===== config.mk =====
export PLATFORM = ihp-sg13g2
export DESIGN_NAME = ybus_delta_rmw_flat
export DESIGN_NICKNAME = d
export VERILOG_FILES = /design/src/rtl/ybus_delta_rmw_if.sv /design/src/rtl/ybus_delta_rmw.sv /design/src/flat_wrapper.sv
export SDC_FILE = /design/constraint.sdc
export NUM_CORES = 1
export LEC_CHECK = 0
export ABC_AREA = 1
export BUFFER_PORTS_ARGS = -buffer_cell sg13g2_buf_2
export CELL_PAD_IN_SITES_DETAIL_PLACEMENT = 0
export CELL_PAD_IN_SITES_GLOBAL_PLACEMENT = 2
export CORE_MARGIN = 20
export CORE_UTILIZATION = 34
export CTS_BUF_LIST = sg13g2_buf_2
export DETAILED_ROUTE_END_ITERATION = 8
export GPL_TIMING_DRIVEN = 0
export PLACE_DENSITY = 0.82
export RECOVER_POWER = 100
export SETUP_SLACK_MARGIN = 0.5
export SLEW_MARGIN = 20
export SYNTH_ARGS = -nofsm -noshare
export SYNTH_HDL_FRONTEND = slang
export SYNTH_SLANG_ARGS = --single-unit

===== constraint.sdc =====
create_clock -name clock -period 3.27 [get_ports clock]
set_clock_uncertainty 0.15 [all_clocks]
set_input_delay 0.1635 -clock clock [delete_from_list [all_inputs] [get_ports clock]]
set_output_delay 0.1635 -clock clock [all_outputs]
set_load 0.01 [all_outputs]

===== src/rtl/ybus_delta_rmw_if.sv =====
// Bus bundle for ybus_delta_rmw: change-record handshake, Y SRAM read and
// write ports, and status outputs. The slave modport is the update block's
// view. The master modport is the view of the record source plus the SRAM.
interface ybus_delta_rmw_if #(
   parameter int DATA_W = 24,
   parameter int IDX_W  = 16,
   parameter int ADDR_W = 11,
   parameter int ELEMS  = 4
);
   logic                        chg_valid;
   logic                        chg_ready;
   logic [IDX_W-1:0]            chg_row;
   logic [IDX_W-1:0]            chg_col;
   logic signed [DATA_W-1:0]    chg_real;
   logic signed [DATA_W-1:0]    chg_img;
   logic                        mem_rd_en;
   logic [ADDR_W-1:0]           mem_rd_addr;
   logic [ELEMS*2*DATA_W-1:0]   mem_rd_data;
   logic                        mem_wr_en;
   logic [ADDR_W-1:0]           mem_wr_addr;
   logic [ELEMS*2*DATA_W-1:0]   mem_wr_data;
   logic                        busy;
   logic                        upd_done;
   logic                        idx_err;
   logic                        sat_flag;

   modport slave (
      input  chg_valid, chg_row, chg_col, chg_real, chg_img, mem_rd_data,
      output chg_ready, mem_rd_en, mem_rd_addr, mem_wr_en, mem_wr_addr,
             mem_wr_data, busy, upd_done, idx_err, sat_flag
   );

   modport master (
      output chg_valid, chg_row, chg_col, chg_real, chg_img, mem_rd_data,
      input  chg_ready, mem_rd_en, mem_rd_addr, mem_wr_en, mem_wr_addr,
             mem_wr_data, busy, upd_done, idx_err, sat_flag
   );
endinterface


===== src/rtl/ybus_delta_rmw.sv =====
// ybus_delta_rmw: applies one branch admittance change dy between buses i
// and j to a word-packed Y SRAM. Each record is applied as up to four serial
// read-modify-write updates: Yii+=dy, Yjj+=dy, Yij-=dy, Yji-=dy.
// Optional feature: define YBUS_RMW_SAT_EN to saturate the results and keep
// a sticky sat_flag. Without it the results wrap and sat_flag stays 0.
module ybus_delta_rmw #(
   parameter int DATA_W  = 24,
   parameter int IDX_W   = 16,
   parameter int ADDR_W  = 11,
   parameter int N_BUS   = 64,
   parameter int ELEMS   = 4,
   parameter int WPR     = 16,
   parameter int MEM_LAT = 1
) (
   input logic            clock,
   input logic            reset,
   ybus_delta_rmw_if.slave bus
);
   localparam int WORD_W = ELEMS * 2 * DATA_W;
   localparam int CNT_W  = (MEM_LAT > 1) ? $clog2(MEM_LAT) : 1;

   typedef enum logic [2:0] {S_IDLE, S_RD, S_WAIT, S_WR, S_DONE} state_t;

   state_t                   state_q, state_d;
   logic [IDX_W-1:0]         row_q, row_d, col_q, col_d;
   logic signed [DATA_W-1:0] re_q, re_d, im_q, im_d;
   logic                     shunt_q, shunt_d;
   logic [1:0]               step_q, step_d;
   logic [CNT_W-1:0]         cnt_q, cnt_d;
   logic [WORD_W-1:0]        wdata_q, wdata_d;
   logic                     idx_err_q, idx_err_d;
   logic                     sat_q, sat_d;

   logic [IDX_W-1:0]         r_sel, c_sel;
   logic [ADDR_W-1:0]        cur_addr;
   int                       lane_sel;
   logic                     neg;
   logic signed [DATA_W-1:0] old_re, old_im;
   logic signed [DATA_W:0]   sum_re, sum_im;
   logic [WORD_W-1:0]        new_word;
   logic                     bad_idx;
`ifdef YBUS_RMW_SAT_EN
   logic                     clip_any;
`endif

   // Reduce a DATA_W+1 bit sum to DATA_W bits: clip or wrap.
   function automatic logic [DATA_W-1:0] fit(input logic [DATA_W:0] s);
`ifdef YBUS_RMW_SAT_EN
      if (s[DATA_W] != s[DATA_W-1])
         fit = s[DATA_W] ? {1'b1, {(DATA_W-1){1'b0}}} : {1'b0, {(DATA_W-1){1'b1}}};
      else
         fit = DATA_W'(s);
`else
      fit = DATA_W'(s);
`endif
   endfunction

   // Target element of the current update, its word address and lane, and the modified word.
   always_comb begin
      // NOTE: every combinational output gets a default first so no path can infer a latch.
      r_sel = row_q;
      c_sel = row_q;
      unique case (step_q)
         2'd0: begin r_sel = row_q; c_sel = row_q; end
         2'd1: begin r_sel = col_q; c_sel = col_q; end
         2'd2: begin r_sel = row_q; c_sel = col_q; end
         default: begin r_sel = col_q; c_sel = row_q; end
      endcase
      neg      = step_q[1];
      cur_addr = ADDR_W'(32'(r_sel) * 32'(WPR) + 32'(c_sel) / 32'(ELEMS));
      lane_sel = int'(32'(c_sel) % 32'(ELEMS));
      old_re   = bus.mem_rd_data[lane_sel*2*DATA_W + DATA_W +: DATA_W];
      old_im   = bus.mem_rd_data[lane_sel*2*DATA_W +: DATA_W];
      // Sign-extend both sides first, so negating -2^(DATA_W-1) cannot overflow.
      if (neg) begin
         sum_re = {old_re[DATA_W-1], old_re} - {re_q[DATA_W-1], re_q};
         sum_im = {old_im[DATA_W-1], old_im} - {im_q[DATA_W-1], im_q};
      end else begin
         sum_re = {old_re[DATA_W-1], old_re} + {re_q[DATA_W-1], re_q};
         sum_im = {old_im[DATA_W-1], old_im} + {im_q[DATA_W-1], im_q};
      end
`ifdef YBUS_RMW_SAT_EN
      clip_any = (sum_re[DATA_W] != sum_re[DATA_W-1]) || (sum_im[DATA_W] != sum_im[DATA_W-1]);
`endif
      new_word = bus.mem_rd_data;
      new_word[lane_sel*2*DATA_W +: 2*DATA_W] = {fit(sum_re), fit(sum_im)};
      bad_idx  = (32'(bus.chg_row) >= 32'(N_BUS)) || (32'(bus.chg_col) >= 32'(N_BUS));
   end

   // Next state and next register values of the RMW sequencer.
   always_comb begin
      state_d   = state_q;
      row_d     = row_q;
      col_d     = col_q;
      re_d      = re_q;
      im_d      = im_q;
      shunt_d   = shunt_q;
      step_d    = step_q;
      cnt_d     = cnt_q;
      wdata_d   = wdata_q;
      idx_err_d = 1'b0;
      sat_d     = sat_q;
      unique case (state_q)
         S_IDLE: begin
            if (bus.chg_valid) begin
               if (bad_idx) begin
                  idx_err_d = 1'b1;
               end else begin
                  row_d   = bus.chg_row;
                  col_d   = bus.chg_col;
                  re_d    = bus.chg_real;
                  im_d    = bus.chg_img;
                  shunt_d = (bus.chg_row == bus.chg_col);
                  step_d  = 2'd0;
                  state_d = S_RD;
               end
            end
         end
         S_RD: begin
            cnt_d   = '0;
            state_d = S_WAIT;
         end
         S_WAIT: begin
            if (cnt_q == CNT_W'(MEM_LAT - 1)) begin
               wdata_d = new_word;
`ifdef YBUS_RMW_SAT_EN
               sat_d   = sat_q | clip_any;
`endif
               state_d = S_WR;
            end else begin
               cnt_d = cnt_q + CNT_W'(1);
            end
         end
         S_WR: begin
            if (shunt_q || step_q == 2'd3) begin
               state_d = S_DONE;
            end else begin
               step_d  = step_q + 2'd1;
               state_d = S_RD;
            end
         end
         default: state_d = S_IDLE;
      endcase
`ifndef YBUS_RMW_SAT_EN
      sat_d = 1'b0;
`endif
   end

   // State register with synchronous reset. A reset mid-record abandons the record.
   always_ff @(posedge clock) begin
      // NOTE: sequential state uses non-blocking assignments only, so every flop samples pre-edge values.
      if (reset) begin
         state_q   <= S_IDLE;
         row_q     <= '0;
         col_q     <= '0;
         re_q      <= '0;
         im_q      <= '0;
         shunt_q   <= 1'b0;
         step_q    <= '0;
         cnt_q     <= '0;
         wdata_q   <= '0;
         idx_err_q <= 1'b0;
         sat_q     <= 1'b0;
      end else begin
         state_q   <= state_d;
         row_q     <= row_d;
         col_q     <= col_d;
         re_q      <= re_d;
         im_q      <= im_d;
         shunt_q   <= shunt_d;
         step_q    <= step_d;
         cnt_q     <= cnt_d;
         wdata_q   <= wdata_d;
         idx_err_q <= idx_err_d;
         sat_q     <= sat_d;
      end
   end

   assign bus.chg_ready   = (state_q == S_IDLE);
   assign bus.mem_rd_en   = (state_q == S_RD);
   assign bus.mem_rd_addr = cur_addr;
   assign bus.mem_wr_en   = (state_q == S_WR);
   assign bus.mem_wr_addr = cur_addr;
   assign bus.mem_wr_data = wdata_q;
   assign bus.busy        = (state_q != S_IDLE);
   assign bus.upd_done    = (state_q == S_DONE);
   assign bus.idx_err     = idx_err_q;
   assign bus.sat_flag    = sat_q;
endmodule


===== src/flat_wrapper.sv =====
// flat-port wrapper written by rule: the top's interface ports become plain ports
module ybus_delta_rmw_flat 
#(
   parameter int DATA_W  = 24,
   parameter int IDX_W   = 16,
   parameter int ADDR_W  = 11,
   parameter int N_BUS   = 64,
   parameter int ELEMS   = 4,
   parameter int WPR     = 16,
   parameter int MEM_LAT = 1
)
  (clock, reset, bus_chg_valid, bus_chg_row, bus_chg_col, bus_chg_real, bus_chg_img, bus_mem_rd_data, bus_chg_ready, bus_mem_rd_en, bus_mem_rd_addr, bus_mem_wr_en, bus_mem_wr_addr, bus_mem_wr_data, bus_busy, bus_upd_done, bus_idx_err, bus_sat_flag);
  ybus_delta_rmw_if #(.DATA_W(DATA_W), .IDX_W(IDX_W), .ADDR_W(ADDR_W), .ELEMS(ELEMS)) bus_i ();
  input logic clock;
  input logic reset;
  input wire logic [$bits(bus_i.chg_valid)-1:0] bus_chg_valid;
  input wire logic [$bits(bus_i.chg_row)-1:0] bus_chg_row;
  input wire logic [$bits(bus_i.chg_col)-1:0] bus_chg_col;
  input wire logic [$bits(bus_i.chg_real)-1:0] bus_chg_real;
  input wire logic [$bits(bus_i.chg_img)-1:0] bus_chg_img;
  input wire logic [$bits(bus_i.mem_rd_data)-1:0] bus_mem_rd_data;
  output wire logic [$bits(bus_i.chg_ready)-1:0] bus_chg_ready;
  output wire logic [$bits(bus_i.mem_rd_en)-1:0] bus_mem_rd_en;
  output wire logic [$bits(bus_i.mem_rd_addr)-1:0] bus_mem_rd_addr;
  output wire logic [$bits(bus_i.mem_wr_en)-1:0] bus_mem_wr_en;
  output wire logic [$bits(bus_i.mem_wr_addr)-1:0] bus_mem_wr_addr;
  output wire logic [$bits(bus_i.mem_wr_data)-1:0] bus_mem_wr_data;
  output wire logic [$bits(bus_i.busy)-1:0] bus_busy;
  output wire logic [$bits(bus_i.upd_done)-1:0] bus_upd_done;
  output wire logic [$bits(bus_i.idx_err)-1:0] bus_idx_err;
  output wire logic [$bits(bus_i.sat_flag)-1:0] bus_sat_flag;
  assign bus_i.chg_valid = bus_chg_valid;
  assign bus_i.chg_row = bus_chg_row;
  assign bus_i.chg_col = bus_chg_col;
  assign bus_i.chg_real = bus_chg_real;
  assign bus_i.chg_img = bus_chg_img;
  assign bus_i.mem_rd_data = bus_mem_rd_data;
  assign bus_chg_ready = bus_i.chg_ready;
  assign bus_mem_rd_en = bus_i.mem_rd_en;
  assign bus_mem_rd_addr = bus_i.mem_rd_addr;
  assign bus_mem_wr_en = bus_i.mem_wr_en;
  assign bus_mem_wr_addr = bus_i.mem_wr_addr;
  assign bus_mem_wr_data = bus_i.mem_wr_data;
  assign bus_busy = bus_i.busy;
  assign bus_upd_done = bus_i.upd_done;
  assign bus_idx_err = bus_i.idx_err;
  assign bus_sat_flag = bus_i.sat_flag;
  ybus_delta_rmw #(.DATA_W(DATA_W), .IDX_W(IDX_W), .ADDR_W(ADDR_W), .N_BUS(N_BUS), .ELEMS(ELEMS), .WPR(WPR), .MEM_LAT(MEM_LAT)) u_core (.clock(clock), .reset(reset), .bus(bus_i));
endmodule

# Word level (Yosys, flattened, before mapping)
# Cells that the tools add are included.
# totals
ff_bits,274
out_inout_bits,221
# classes
addsub,9
n_mul,1
magnitude_cmp,2
n_eq_ne,12
shift,4
mux,17
n_bitwise,4
reduce_logical,14
# op_table
operator,n
$bwmux 192,1
$shift 48x33->192 const A,1
$shiftx 192x10->24,1
$shiftx 192x9->24,1
$shiftx 48x33->192,1
$add 24x24->24,2
$mux 24,2
$sub 24x24->24,2
$neg 32->33,1
$ge 16x7->1 const B,2
$eq 16x16->1,1
$mux 13,1
$mux 3,4
$pmux 3 s4,1
$add 11x11->11,1
$add 8x5->9 const B,1
$ne 2x2->1 const B,4
$mux 7,1
$eq 3x2->1 const B,2
$mux 2,3
$reduce_and 3->1,2
$eq 2x2->1 const B,2
$mul 2x2->4 const B,1
$not 1->1,4
17 further kinds,21

# Depth between registers and ports, before layout
# Gate-level depths: netlist of run 1.
# depth
depth_word,10
ltp_mapped,41
depth_no_buf,38

# Least setup slack after synthesis of run 1
# OpenSTA, ideal clock, no wires.
# synth_path
kind,reg2reg
start,register u_core.re_q[0]
end,"register u_core.wdata_q[143], in the netlist u_core.bus.mem_wr_data[143]"
setup_ns,0.126
arrival_time_ns,2.628
t_required_ns,2.994
slack_ns,0.366
path_stages_with_launch,32
path_buffers,2
synth_period_minus_slack_ns,2.904
path_cell_list,dfrbpq_1 inv_8 nand3_1 nand2b_2 nor2_2 nand2_2 nor2_2 nand3_1 nor2_2 nand2_2 o21ai_1 nand2_2 a21oi_2 and2_2 o21ai_1 a21oi_2 and2_2 o21ai_1 nor2_2 nor2_1 a21oi_1 xnor2_1 or2_1 buf_2 nand2_2 nor2_2 nand3_1 nand3_1 buf_8 nand3_1 nand2b_2 a21oi_2
# synth_between
elab_chain_cells,4
elab_cells_between_ends,5
# synth_rtl
item,line_no,text
start: declaration,ybus_delta_rmw.sv:26,"logic signed [DATA_W-1:0] re_q, re_d, im_q, im_d;"
start signal: assignment,ybus_delta_rmw.sv:168,re_q <= re_d;
$add 24x24->24 or $sub 24x24->24 (tied branches),"ybus_delta_rmw.sv:79, ybus_delta_rmw.sv:76",
$mux 24 (*),ybus_delta_rmw.sv:75,if (neg) begin
$shiftx 48x33->192 (*),ybus_delta_rmw.sv:86,"new_word[lane_sel*2*DATA_W +: 2*DATA_W] = {fit(sum_re), fit(sum_im)};"
$bwmux 192 (*),ybus_delta_rmw.sv:86,
end signal: assignment,ybus_delta_rmw.sv:173,wdata_q <= wdata_d;
end: declaration,ybus_delta_rmw.sv:30,"logic [WORD_W-1:0] wdata_q, wdata_d;"
# Mark *: on every way between the ends. The rest lies on a longest branch, timed or not.
# A chain may end at the register's enable or synchronous reset.

# Worst setup path after layout of run 1
# layout_path
start,register u_core.step_q[1]
end,"register u_core.wdata_q[122], in the netlist u_core.bus.mem_wr_data[122]"
# layout_between
elab_chain_cells,10
elab_cells_between_ends,18
# layout_rtl
item,line_no,text
start: declaration,ybus_delta_rmw.sv:28,"logic [1:0] step_q, step_d;"
start signal: assignment,ybus_delta_rmw.sv:171,step_q <= step_d;
$eq 2x1->1 or $eq 2x2->1 (tied branches),ybus_delta_rmw.sv:63,unique case (step_q)
$reduce_or 2->1 (no line),-,
$mux 13,ybus_delta_rmw.sv:63,
$mul 2x2->4,"ybus_delta_rmw.sv:72, ybus_delta_rmw.sv:73, ybus_delta_rmw.sv:86",
$add 8x5->9,ybus_delta_rmw.sv:72,old_re = bus.mem_rd_data[lane_sel*2*DATA_W + DATA_W +: DATA_W];
$shiftx 192x10->24,ybus_delta_rmw.sv:72,
$add 24x24->24 or $sub 24x24->24 (tied branches),"ybus_delta_rmw.sv:79, ybus_delta_rmw.sv:76",
$mux 24,ybus_delta_rmw.sv:75,
$shiftx 48x33->192,ybus_delta_rmw.sv:86,
$bwmux 192 (*),ybus_delta_rmw.sv:86,
# Marked as above.

==> summary.md, run 1 <==
• 99 — final number of setup-violating endpoints
• 14.9% — overall global routing resource usage
• 0 — Inserted Diodes
• 3 — number of buffers on the longest clock path
• register — startpoint class of the critical path
• 5.76 — drt via density
• -35.60 ns — final-layout setup total negative slack
• 4292 — Final Net Count
• 44 — number of cells on the critical path
• 67400 um — post-route Metal2 wirelength
• 7650 uW — overall power consumption
• 3.85 mV — maximum VDD drop
• 34.5% — initial standard-cell utilization of the core
• 0 — DRC errors left
• 4.28 ns — Critical Path AT
• 273 — post-synthesis sequential element count
• 0 — Tapcell Cnt
• 1 — pins over their fanout limit
• 0 — Max-cap violations
• 493 — number of I/O port buffers
• sg13g2_dfrbpq_1 — most instantiated flip-flop cell in the synthesis netlist
• u_core.bus.mem_wr_data[122] — capture point of the worst reg-to-reg path
• sg13g2_a21oi_1 (444), sg13g2_nand2_1 (388), sg13g2_o21ai_1 (283) — Post-synth top cells
• 3.62 ns — required time of the worst setup path
• 120000 um2 — Die Footprint
• 17 — maximum number of pins on one net before global-route repair
• 62.0% — synthesis-to-finish area growth
• 273 — Sink Count
• sg13g2_buf_2 — root cell of the clock tree
• 32 — Worst Path Buf+Inv
• 0 — Final ANT Viol Nets
• in2reg — worst hold-check path type
• 112000 um — final HPWL from detailed placement
• 63100 um — wire length on Metal3
• -0.66 ns — R2R setup slack
• sg13g2_dfrbpq_1 — post-synthesis cell type with the largest combined area
• 92600 um2 — Core Area
• -2.27 ns — worst slack, placed
• 120% — final period utilization
• register — critical path endpoint category
• 0.124 ns — worst hold-check slack
• 13.8 um2 — mean post-synth cell area
• 1 — number of warning messages in the yosys log
• 11300 um — Metal4 wire length
• 5 — Pre-antenna DRT Iters
• 0 — overall overflow remaining after global route
• sg13g2_dfrbpq_2 — cell with the largest stage delay on the worst path
• 0.20 ns — stage delay of the slowest cell on the critical path
• reg2reg — critical path class
• 142000 um — total detailed-routing wirelength
• Metal5 — highest layer used for signal routing
• 4058 — Final Instance Count excl. Fillers
• 80.4% — normalized max-slew margin
• 41.8% — share of the synthesized area in the top cell type
• 2.90 uW — Leakage Power
• 0.67 ns — insertion delay of the later-clocked pin in the worst-skew pair
• 4 — maximum fanout along the worst path
• complete, but fails checks — status
• 255 MHz — Highest Clock Rate
• 80 — standard-cell rows
• 37 — number of distinct library cell variants in the gate-level netlist after synthesis
• 23400 — total via count in the routed design
• 3235 — # placed instances
• 2 — number of antenna violations at the first check in global routing
• 5 — number of cells on the worst hold path
• 496 — boundary pin count
• 0 — Final Max Slew Viols
• 195000 um — wire length of the first global-routing pass
• u_core.step_q[1] — reg-to-reg startpoint
• bus_mem_rd_data[189] — start point of the worst hold path
• 3.93 ns — minimum clock period after layout
• 0.06 ns — clock-pin slew reported for the worst setup and hold paths after clock tree synthesis
• 41.8% — proportion of synthesized chip area in sequential cells
• built — TritonCTS clock tree
• 148 nW/um2 — power density over the cells
• 4 — number of H-tree levels
• 347 um — y dimension of the die
• true — RSZ-0062 raised after global routing
• 347 um — width of the die
• 35.1 um — per-cell routed wire length
• 44 — count of cells along the worst register-to-register path
• sg13g2_dfrbpq_1 (42%), sg13g2_a21oi_1 (13%), sg13g2_nand2_1 (8.8%) — largest cells by area after synthesis
• 89 — clock buffers created by TritonCTS
• u_core.bus.mem_wr_data[189] — Hold EP
• 0.491 ns — Least-Margin Pin Slew
• buffers and inverters — kind of cell with the highest combined delay on the critical path
• -0.656 ns — slack of the critical path
• sg13g2_buf_1 — most frequent cell on the critical path
• sg13g2_a21oi_1 — most used standard cell by instance count after synthesis
• 22700 — vias in the first global route
• fanout limit, setup timing — violations in the final reports
• 32000 um2 — Syn Std Cell Area
• 2316 — gate count after technology mapping
• 1989 — number of violations reported at the end of detailed-routing iteration 0
• 18.8% — fraction of final layout cells with drive strength greater than 1
• 0 — hold violation total from the final report
• 0.626 — weighted congestion at the end of routability-driven global placement
-- stage by stage --
step                util [%]  cell area [um2]
floorplan                  -            34100
detailed placement      42.8            39700
global route            56.0            51800
global placement        41.6            38500
CTS                     55.4            51300
finish                  56.0            51800
-- per-layer routing --
layer / GRT usage [%] / vias up
Metal2: 35.5 / 11000
Metal4: 1.22 / 42
Metal3: 24.0 / 1233
Metal5: 0.135 / -
Metal1: - / 11100
-- flip-flops by register name (all words and copies together) (netlist names) --
name,count
u_core.re_q,24
u_core.bus.mem_wr_data,192
u_core.shunt_q,1
u_core.im_q,24
u_core.step_q,2
u_core.bus.idx_err,1
u_core.state_q,3
u_core.col_q,13
u_core.row_q,13
-- worst max path at each step --
stage	from	endpoint
2_1_floorplan	u_core.re_q[0]	u_core.bus.mem_wr_data[143]
4_1_cts	u_core.step_q[1]	u_core.bus.mem_wr_data[74]
3_5_place_dp	u_core.step_q[1]	u_core.bus.mem_wr_data[41]
3_3_place_gp	u_core.step_q[1]	u_core.bus.mem_wr_data[167]
5_1_grt	u_core.step_q[1]	u_core.bus.mem_wr_data[170]
6_report	u_core.step_q[1]	u_core.bus.mem_wr_data[122]
-- layout by cell type (no fill, tap or decap), types with 28 or more instances in the layout --
cell type,netlist,routed
sg13g2_buf_1,127,545
sg13g2_dlygate4sd3_1,0,514
sg13g2_buf_2,8,437
sg13g2_a21oi_1,444,391
sg13g2_nand2_1,388,346
sg13g2_o21ai_1,283,283
sg13g2_tiehi,1,273
sg13g2_dfrbpq_1,273,271
sg13g2_inv_1,158,184
sg13g2_nand2_2,42,84
sg13g2_nand3_1,83,83
sg13g2_buf_8,19,81
sg13g2_a21oi_2,16,69
sg13g2_a22oi_1,67,67
sg13g2_xor2_1,60,60
sg13g2_xnor2_1,58,58
sg13g2_nand2b_1,59,55
sg13g2_nor2_1,44,41
sg13g2_nor2b_1,28,28
-- tightest hold or removal path: stages --
cell	delay, ns
sg13g2_dlygate4sd3_1	0.36
sg13g2_buf_2	0.10
sg13g2_o21ai_1	0.07
sg13g2_a21o_1	0.09
sg13g2_a21oi_1	0.06
-- kinds of logic after synthesis --
logic type | Yosys count | synth area share, %
compound gates | 823 | 24.2
xor+xnor | 118 | 5.35
flops | 273 | 41.8
buf+inv | 357 | 9.16
simple gates | 743 | 19.5
other cells | 2 | 0.0454
-- power by group --
part           internal, uW  total (uW)  switching (uW)
Sequential             4630        4660            38.7
Combinational           670        1350             682
Clock                   628        1640            1010
-- final cells by class --
| class | instances | area [um2] |
|---|---|---|
| Buffer | 192 | 2400 |
| Clock buffer | 99 | 898 |
| Clock inverter | 33 | 196 |
| Fill cell | 5367 | 40800 |
| Inverter | 165 | 936 |
| Multi-Input combinational cell | 1684 | 16100 |
| Sequential cell | 273 | 13400 |
| Tie cell | 274 | 1990 |
| Timing Repair Buffer | 1338 | 15900 |
-- repair_timing --
item                                    4_1_cts  5_1_grt
hold buffers                                481       33
cloned                                        0        0
endpoints found under the hold margin       271       32
setup buffers                               153       24
pin swaps                                    79       61
resized for setup                           277       41
endpoints found under the setup margin      199      238
(Power assumes the default switching activity.)
==> run 2, diff against run 1 <==
Settings changed: RECOVER_POWER 100 to 25.
==> run 2 against run 1 <==
Effect of this change: the flow still finishes with violations (fanout limit, setup timing); final area increased by 0.41%; non-clock buffer count did not move; via count fell by 0.71%; die area stayed put; largest power group unchanged.
==> summary.md, run 2 (synthesis gave the netlist of run 1 again) <==
• 4.29 ns — Critical Path AT
• 0 — Final ANT Viol Nets
• 56.2% — Core Util, Final
• 17 — maximum number of pins on one net before global-route repair
• 0 — Tapcell Cnt
• 4 — maximum fanout along the worst path
• reg2reg — critical path class
• 493 — number of I/O port buffers
• 112000 um — final HPWL from detailed placement
• 3.62 ns — required time of the worst setup path
• 0.20 ns — stage delay of the slowest cell on the critical path
• 0 — DRC errors left
• 62.7% — synthesis-to-finish area growth
• 2.90 uW — Leakage Power
• 0.66 ns — insertion delay of the later-clocked pin in the worst-skew pair
• 147 nW/um2 — power density over the cells
• -0.670 ns — slack of the critical path
• 3.94 ns — minimum clock period after layout
• 120000 um2 — Die Footprint
• 92600 um2 — Core Area
• 0 — overall overflow remaining after global route
• 3.85 mV — maximum VDD drop
• 192 — max FFs per register
• 0 — hold violation total from the final report
• sg13g2_buf_2 (549), sg13g2_dlygate4sd3_1 (514), sg13g2_buf_1 (432) — commonest non-fill, non-tap cells in the layout
• -36.17 ns — final-layout setup total negative slack
• sg13g2_buf_1 — most frequent cell on the critical path
• 22700 — vias in the first global route
• 80.1% — normalized max-slew margin
• fanout limit, setup timing — violations in the final reports
• 2017 — number of violations reported at the end of detailed-routing iteration 0
• 0.626 — weighted congestion at the end of routability-driven global placement
• built — TritonCTS clock tree
• 80 — standard-cell rows
• sg13g2_buf_2 — most common cell after layout, fill and taps aside
• 0 — Inserted Diodes
• 23200 — total via count in the routed design
• 0.120 ns — worst hold-check slack
• 347 um — width of the die
• 0 — Final Max Slew Viols
• 14.9% — overall global routing resource usage
• 1 — pins over their fanout limit
• 4 — number of H-tree levels
• 35.1 um — per-cell routed wire length
• 5 — Pre-antenna DRT Iters
• 195000 um — wire length of the first global-routing pass
• 0 — Max-cap violations
• 347 um — y dimension of the die
• 5.72 — drt via density
• 39700 um2 — Placement Cell Area
• 4292 — Final Net Count
• 0.06 ns — clock-pin slew reported for the worst setup and hold paths after clock tree synthesis
• 3 — number of buffers on the longest clock path
• sg13g2_buf_2 — root cell of the clock tree
• in2reg — worst hold-check path type
• 254 MHz — Highest Clock Rate
• true — RSZ-0062 raised after global routing
• 34.5% — initial standard-cell utilization of the core
• 496 — boundary pin count
• 273 — Sink Count
• 97 — final number of setup-violating endpoints
• register — critical path endpoint category
• complete, but fails checks — status
• 2 — number of antenna violations at the first check in global routing
• sg13g2_dfrbpq_2 — cell with the largest stage delay on the worst path
• 0.500 ns — Least-Margin Pin Slew
• 52100 um2 — area of all placed cells without fillers
• 89 — clock buffers created by TritonCTS
• 120% — final period utilization
• 21.5% — fraction of final layout cells with drive strength greater than 1
• register — startpoint class of the critical path
• 143000 um — total detailed-routing wirelength
-- run 2: cell count changes in the layout (fill, tap and decap cells not counted) --
cell          previous run  this run
sg13g2_buf_2           437       549
sg13g2_buf_1           545       432
sg13g2_buf_4            23        24
-- run 2: report_power, final --
group          internal, uW  total (uW)  switching [uW]
registers              4630        4670            39.1
clock network           627        1630            1000
logic                   682        1360             683
-- run 2: final cells by class --
type / instances / area, um2
flip-flops and latches: 273 / 13400
fillers: 5318 / 40600
clock buffers: 99 / 898
multi-input cells: 1684 / 16100
plain buffers: 192 / 2410
inverters: 165 / 936
tie cells: 274 / 1990
clock inverters: 33 / 196
repair buffers: 1338 / 16100
-- run 2: final timing paths --
kind,start,to,slack [ns],depth (start not counted)
max,u_core.step_q[1],u_core.bus.mem_wr_data[122],-0.67,44
max reg2reg,u_core.step_q[1],u_core.bus.mem_wr_data[122],-0.67,44
min reg2reg,u_core.row_q[12],u_core.row_q[12],0.14,2
min,bus_mem_rd_data[189],u_core.bus.mem_wr_data[189],0.12,5
-- run 2: metrics by stage --
step | worst slack, ns | instances | power (uW)
floorplan | 0.385 | 2588 | 5160
global placement | -0.487 | 3081 | 5580
detailed placement | -2.27 | 3235 | 5630
CTS | -0.271 | 4001 | 7580
global route | -0.812 | 4058 | 7920
finish | -0.670 | 4058 | 7660
-- run 2: worst max-delay path, delay by kind of cell, from the launching register on --
| kind | cells | cell delay [ns] |
|---|---|---|
| xor+xnor | 2 | 0.21 |
| compound gates | 5 | 0.45 |
| simple gates | 5 | 0.35 |
| flops | 1 | 0.20 |
| buf+inv | 32 | 2.42 |
-- run 2: layer usage --
| metal | GRT usage [%] | wire, um |
|---|---|---|
| Metal3 | 24.0 | 63400 |
| Metal5 | 0.135 | 529 |
| Metal2 | 35.5 | 67500 |
| Metal4 | 1.22 | 11200 |
-- run 2: what timing repair did --
item	CTS	global route
hold buffers	481	33
endpoints found under the setup margin	199	238
hold endpoints to repair	271	32
resized for setup	277	41
setup buffers	153	24
pin swaps	79	61
==> run 3, diff against run 2 <==
Settings changed: PLACE_DENSITY 0.82 to 0.93.
==> run 3 against run 2 <==
Effect of this change: the run still ends with fanout limit, setup timing unresolved; via count increased by 6.1%; critical path depth shrank 1; largest power group unchanged; total power up 0.60%; fmax up 0.63%; wire length rose by 3.4%; sequential share of layout area down 0.75 points; worst setup slack better by 0.025 ns; cell count is 3.4% higher; clock-buffer cell count rose by 1; combinational power is 5% higher; highest routed layer unchanged; first-iteration DRC count rose by 5.9%.
==> summary.md, run 3 (synthesis gave the netlist of run 1 again) <==
• 34.5% — initial standard-cell utilization of the core
• 7700 uW — overall power consumption
• Metal2 — routing layer with the top usage in global route
• 120% — final period utilization
• 493 — number of I/O port buffers
• reg2reg — critical path class
• 2.87 uW — Leakage Power
• 0 — Max-cap violations
• 0 — Final ANT Viol Nets
• 0.461 ns — Least-Margin Pin Slew
• 43 — count of cells along the worst register-to-register path
• 15.3% — overall global routing resource usage
• 24600 — total via count in the routed design
• 2.29% — Metal4 layer usage reported by global route
• 0 — overall overflow remaining after global route
• -44.21 ns — final-layout setup total negative slack
• 3.64 ns — required time of the worst setup path
• 3.12 mV — maximum VDD drop
• 92600 um2 — Core Area
• 147000 um — total detailed-routing wirelength
• 86 — clock buffers created by TritonCTS
• 35.1 um — per-cell routed wire length
• 3.92 ns — minimum clock period after layout
• 0 — Tapcell Cnt
• 67.6% — synthesis-to-finish area growth
• 0.70 ns — insertion delay of the later-clocked pin in the worst-skew pair
• in2reg — worst hold-check path type
• 0 — hold violation total from the final report
• 201000 um — wire length of the first global-routing pass
• sg13g2_buf_2 (575), sg13g2_buf_1 (542), sg13g2_dlygate4sd3_1 (514) — commonest non-fill, non-tap cells in the layout
• 4.29 ns — Critical Path AT
• 0 — Inserted Diodes
• 3 — number of buffers on the longest clock path
• 5 — Pre-antenna DRT Iters
• 80 — standard-cell rows
• 0.631 — weighted congestion at the end of routability-driven global placement
• 23300 — vias in the first global route
• 5028 — number of fillers in the final layout
• 14900 um — Metal4 wire length
• 22.5% — fraction of final layout cells with drive strength greater than 1
• 5.87 — drt via density
• 347 um — y dimension of the die
• 0.20 ns — stage delay of the slowest cell on the critical path
• complete, but fails checks — status
• sg13g2_buf_1 — most frequent cell on the critical path
• register — startpoint class of the critical path
• 2 — number of antenna violations at the first check in global routing
• 347 um — width of the die
• 4427 — Final Net Count
• 255 MHz — Highest Clock Rate
• 68600 um — post-route Metal2 wirelength
• register — critical path endpoint category
• 62800 um — wire length on Metal3
• 121 — final number of setup-violating endpoints
• 144 nW/um2 — power density over the cells
• 4 — number of H-tree levels
• 17 — maximum number of pins on one net before global-route repair
• 0 — DRC errors left
• 6 — maximum fanout along the worst path
• 4 — number of cells on the worst hold path
• 0 — Final Max Slew Viols
• sg13g2_buf_2 — root cell of the clock tree
• 111000 um — final HPWL from detailed placement
• 81.6% — normalized max-slew margin
• true — RSZ-0062 raised after global routing
• sg13g2_dfrbpq_1 — cell with the largest stage delay on the worst path
• fanout limit, setup timing — violations in the final reports
• 120000 um2 — Die Footprint
• -0.645 ns — slack of the critical path
• 1 — pins over their fanout limit
• 36.1% — Metal2 capacity usage during global routing
• built — TritonCTS clock tree
• 496 — boundary pin count
• 2135 — number of violations reported at the end of detailed-routing iteration 0
• 192 — max FFs per register
• 273 — Sink Count
• sg13g2_buf_2 — most common cell after layout, fill and taps aside
• 0.07 ns — clock-pin slew reported for the worst setup and hold paths after clock tree synthesis
• 23.9% — fraction of Metal3 tracks used by global routing
[run 3: through the flow]
stage	instance area (um2)	worst slack [ns]	util (%)	cells	hold WS, ns
floorplan	34100	0.385	-	2588	0.108
global placement	38500	-0.442	41.6	3081	0.121
detailed placement	39700	-2.14	42.8	3235	0.123
CTS	52000	-0.177	56.2	4118	0.000259
global route	53600	-0.754	57.9	4195	-0.0124
finish	53600	-0.645	57.9	4195	0.101
[run 3: power breakdown]
| part | total (uW) | internal (uW) | switching, uW |
|---|---|---|---|
| Sequential | 4670 | 4620 | 42.3 |
| Combinational | 1430 | 709 | 715 |
| Clock | 1610 | 629 | 982 |
| Total | 7700 | 5960 | 1740 |
[run 3: layer usage]
layer | vias to the layer above | part of all wire, %
Metal1 | 11400 | -
Metal2 | 11600 | 47
Metal3 | 1575 | 43
Metal4 | 79 | 10
Metal5 | - | 0.69
[run 3: critical path: cells and delay by family (launching register included)]
family / cells / cell delay (ns)
DFF: 1 / 0.20
AOI/OAI and AO/OA: 5 / 0.47
buffers and inverters: 31 / 2.51
and+or+nand+nor: 5 / 0.27
xor gates and xnor gates: 2 / 0.20
[run 3: worst paths after layout]
path | slack (ns) | startpoint | to
max | -0.65 | u_core.step_q[1] | u_core.bus.mem_wr_data[74]
min reg2reg | 0.14 | u_core.row_q[7] | u_core.row_q[7]
min | 0.10 | reset | u_core.bus.mem_wr_data[104]
max reg2reg | -0.65 | u_core.step_q[1] | u_core.bus.mem_wr_data[74]
[run 3: what timing repair did]
item,in CTS,in global routing
endpoints found under the hold margin,271,36
gates resized for setup,266,145
pin swaps,94,113
cloned,0,0
endpoints found under the setup margin,199,234
setup buffers,274,41
hold buffers,478,36
[run 3: layout make-up]
class,instances,area (um2),share of cell area (%)
plain buffers,192,2510,4.68
clock buffers,100,907,1.69
clock inverters,31,178,0.332
inverters,165,940,1.75
multi-input cells,1684,16400,30.5
flip-flops and latches,273,13400,24.9
tie cells,274,1990,3.71
repair buffers,1476,17300,32.3
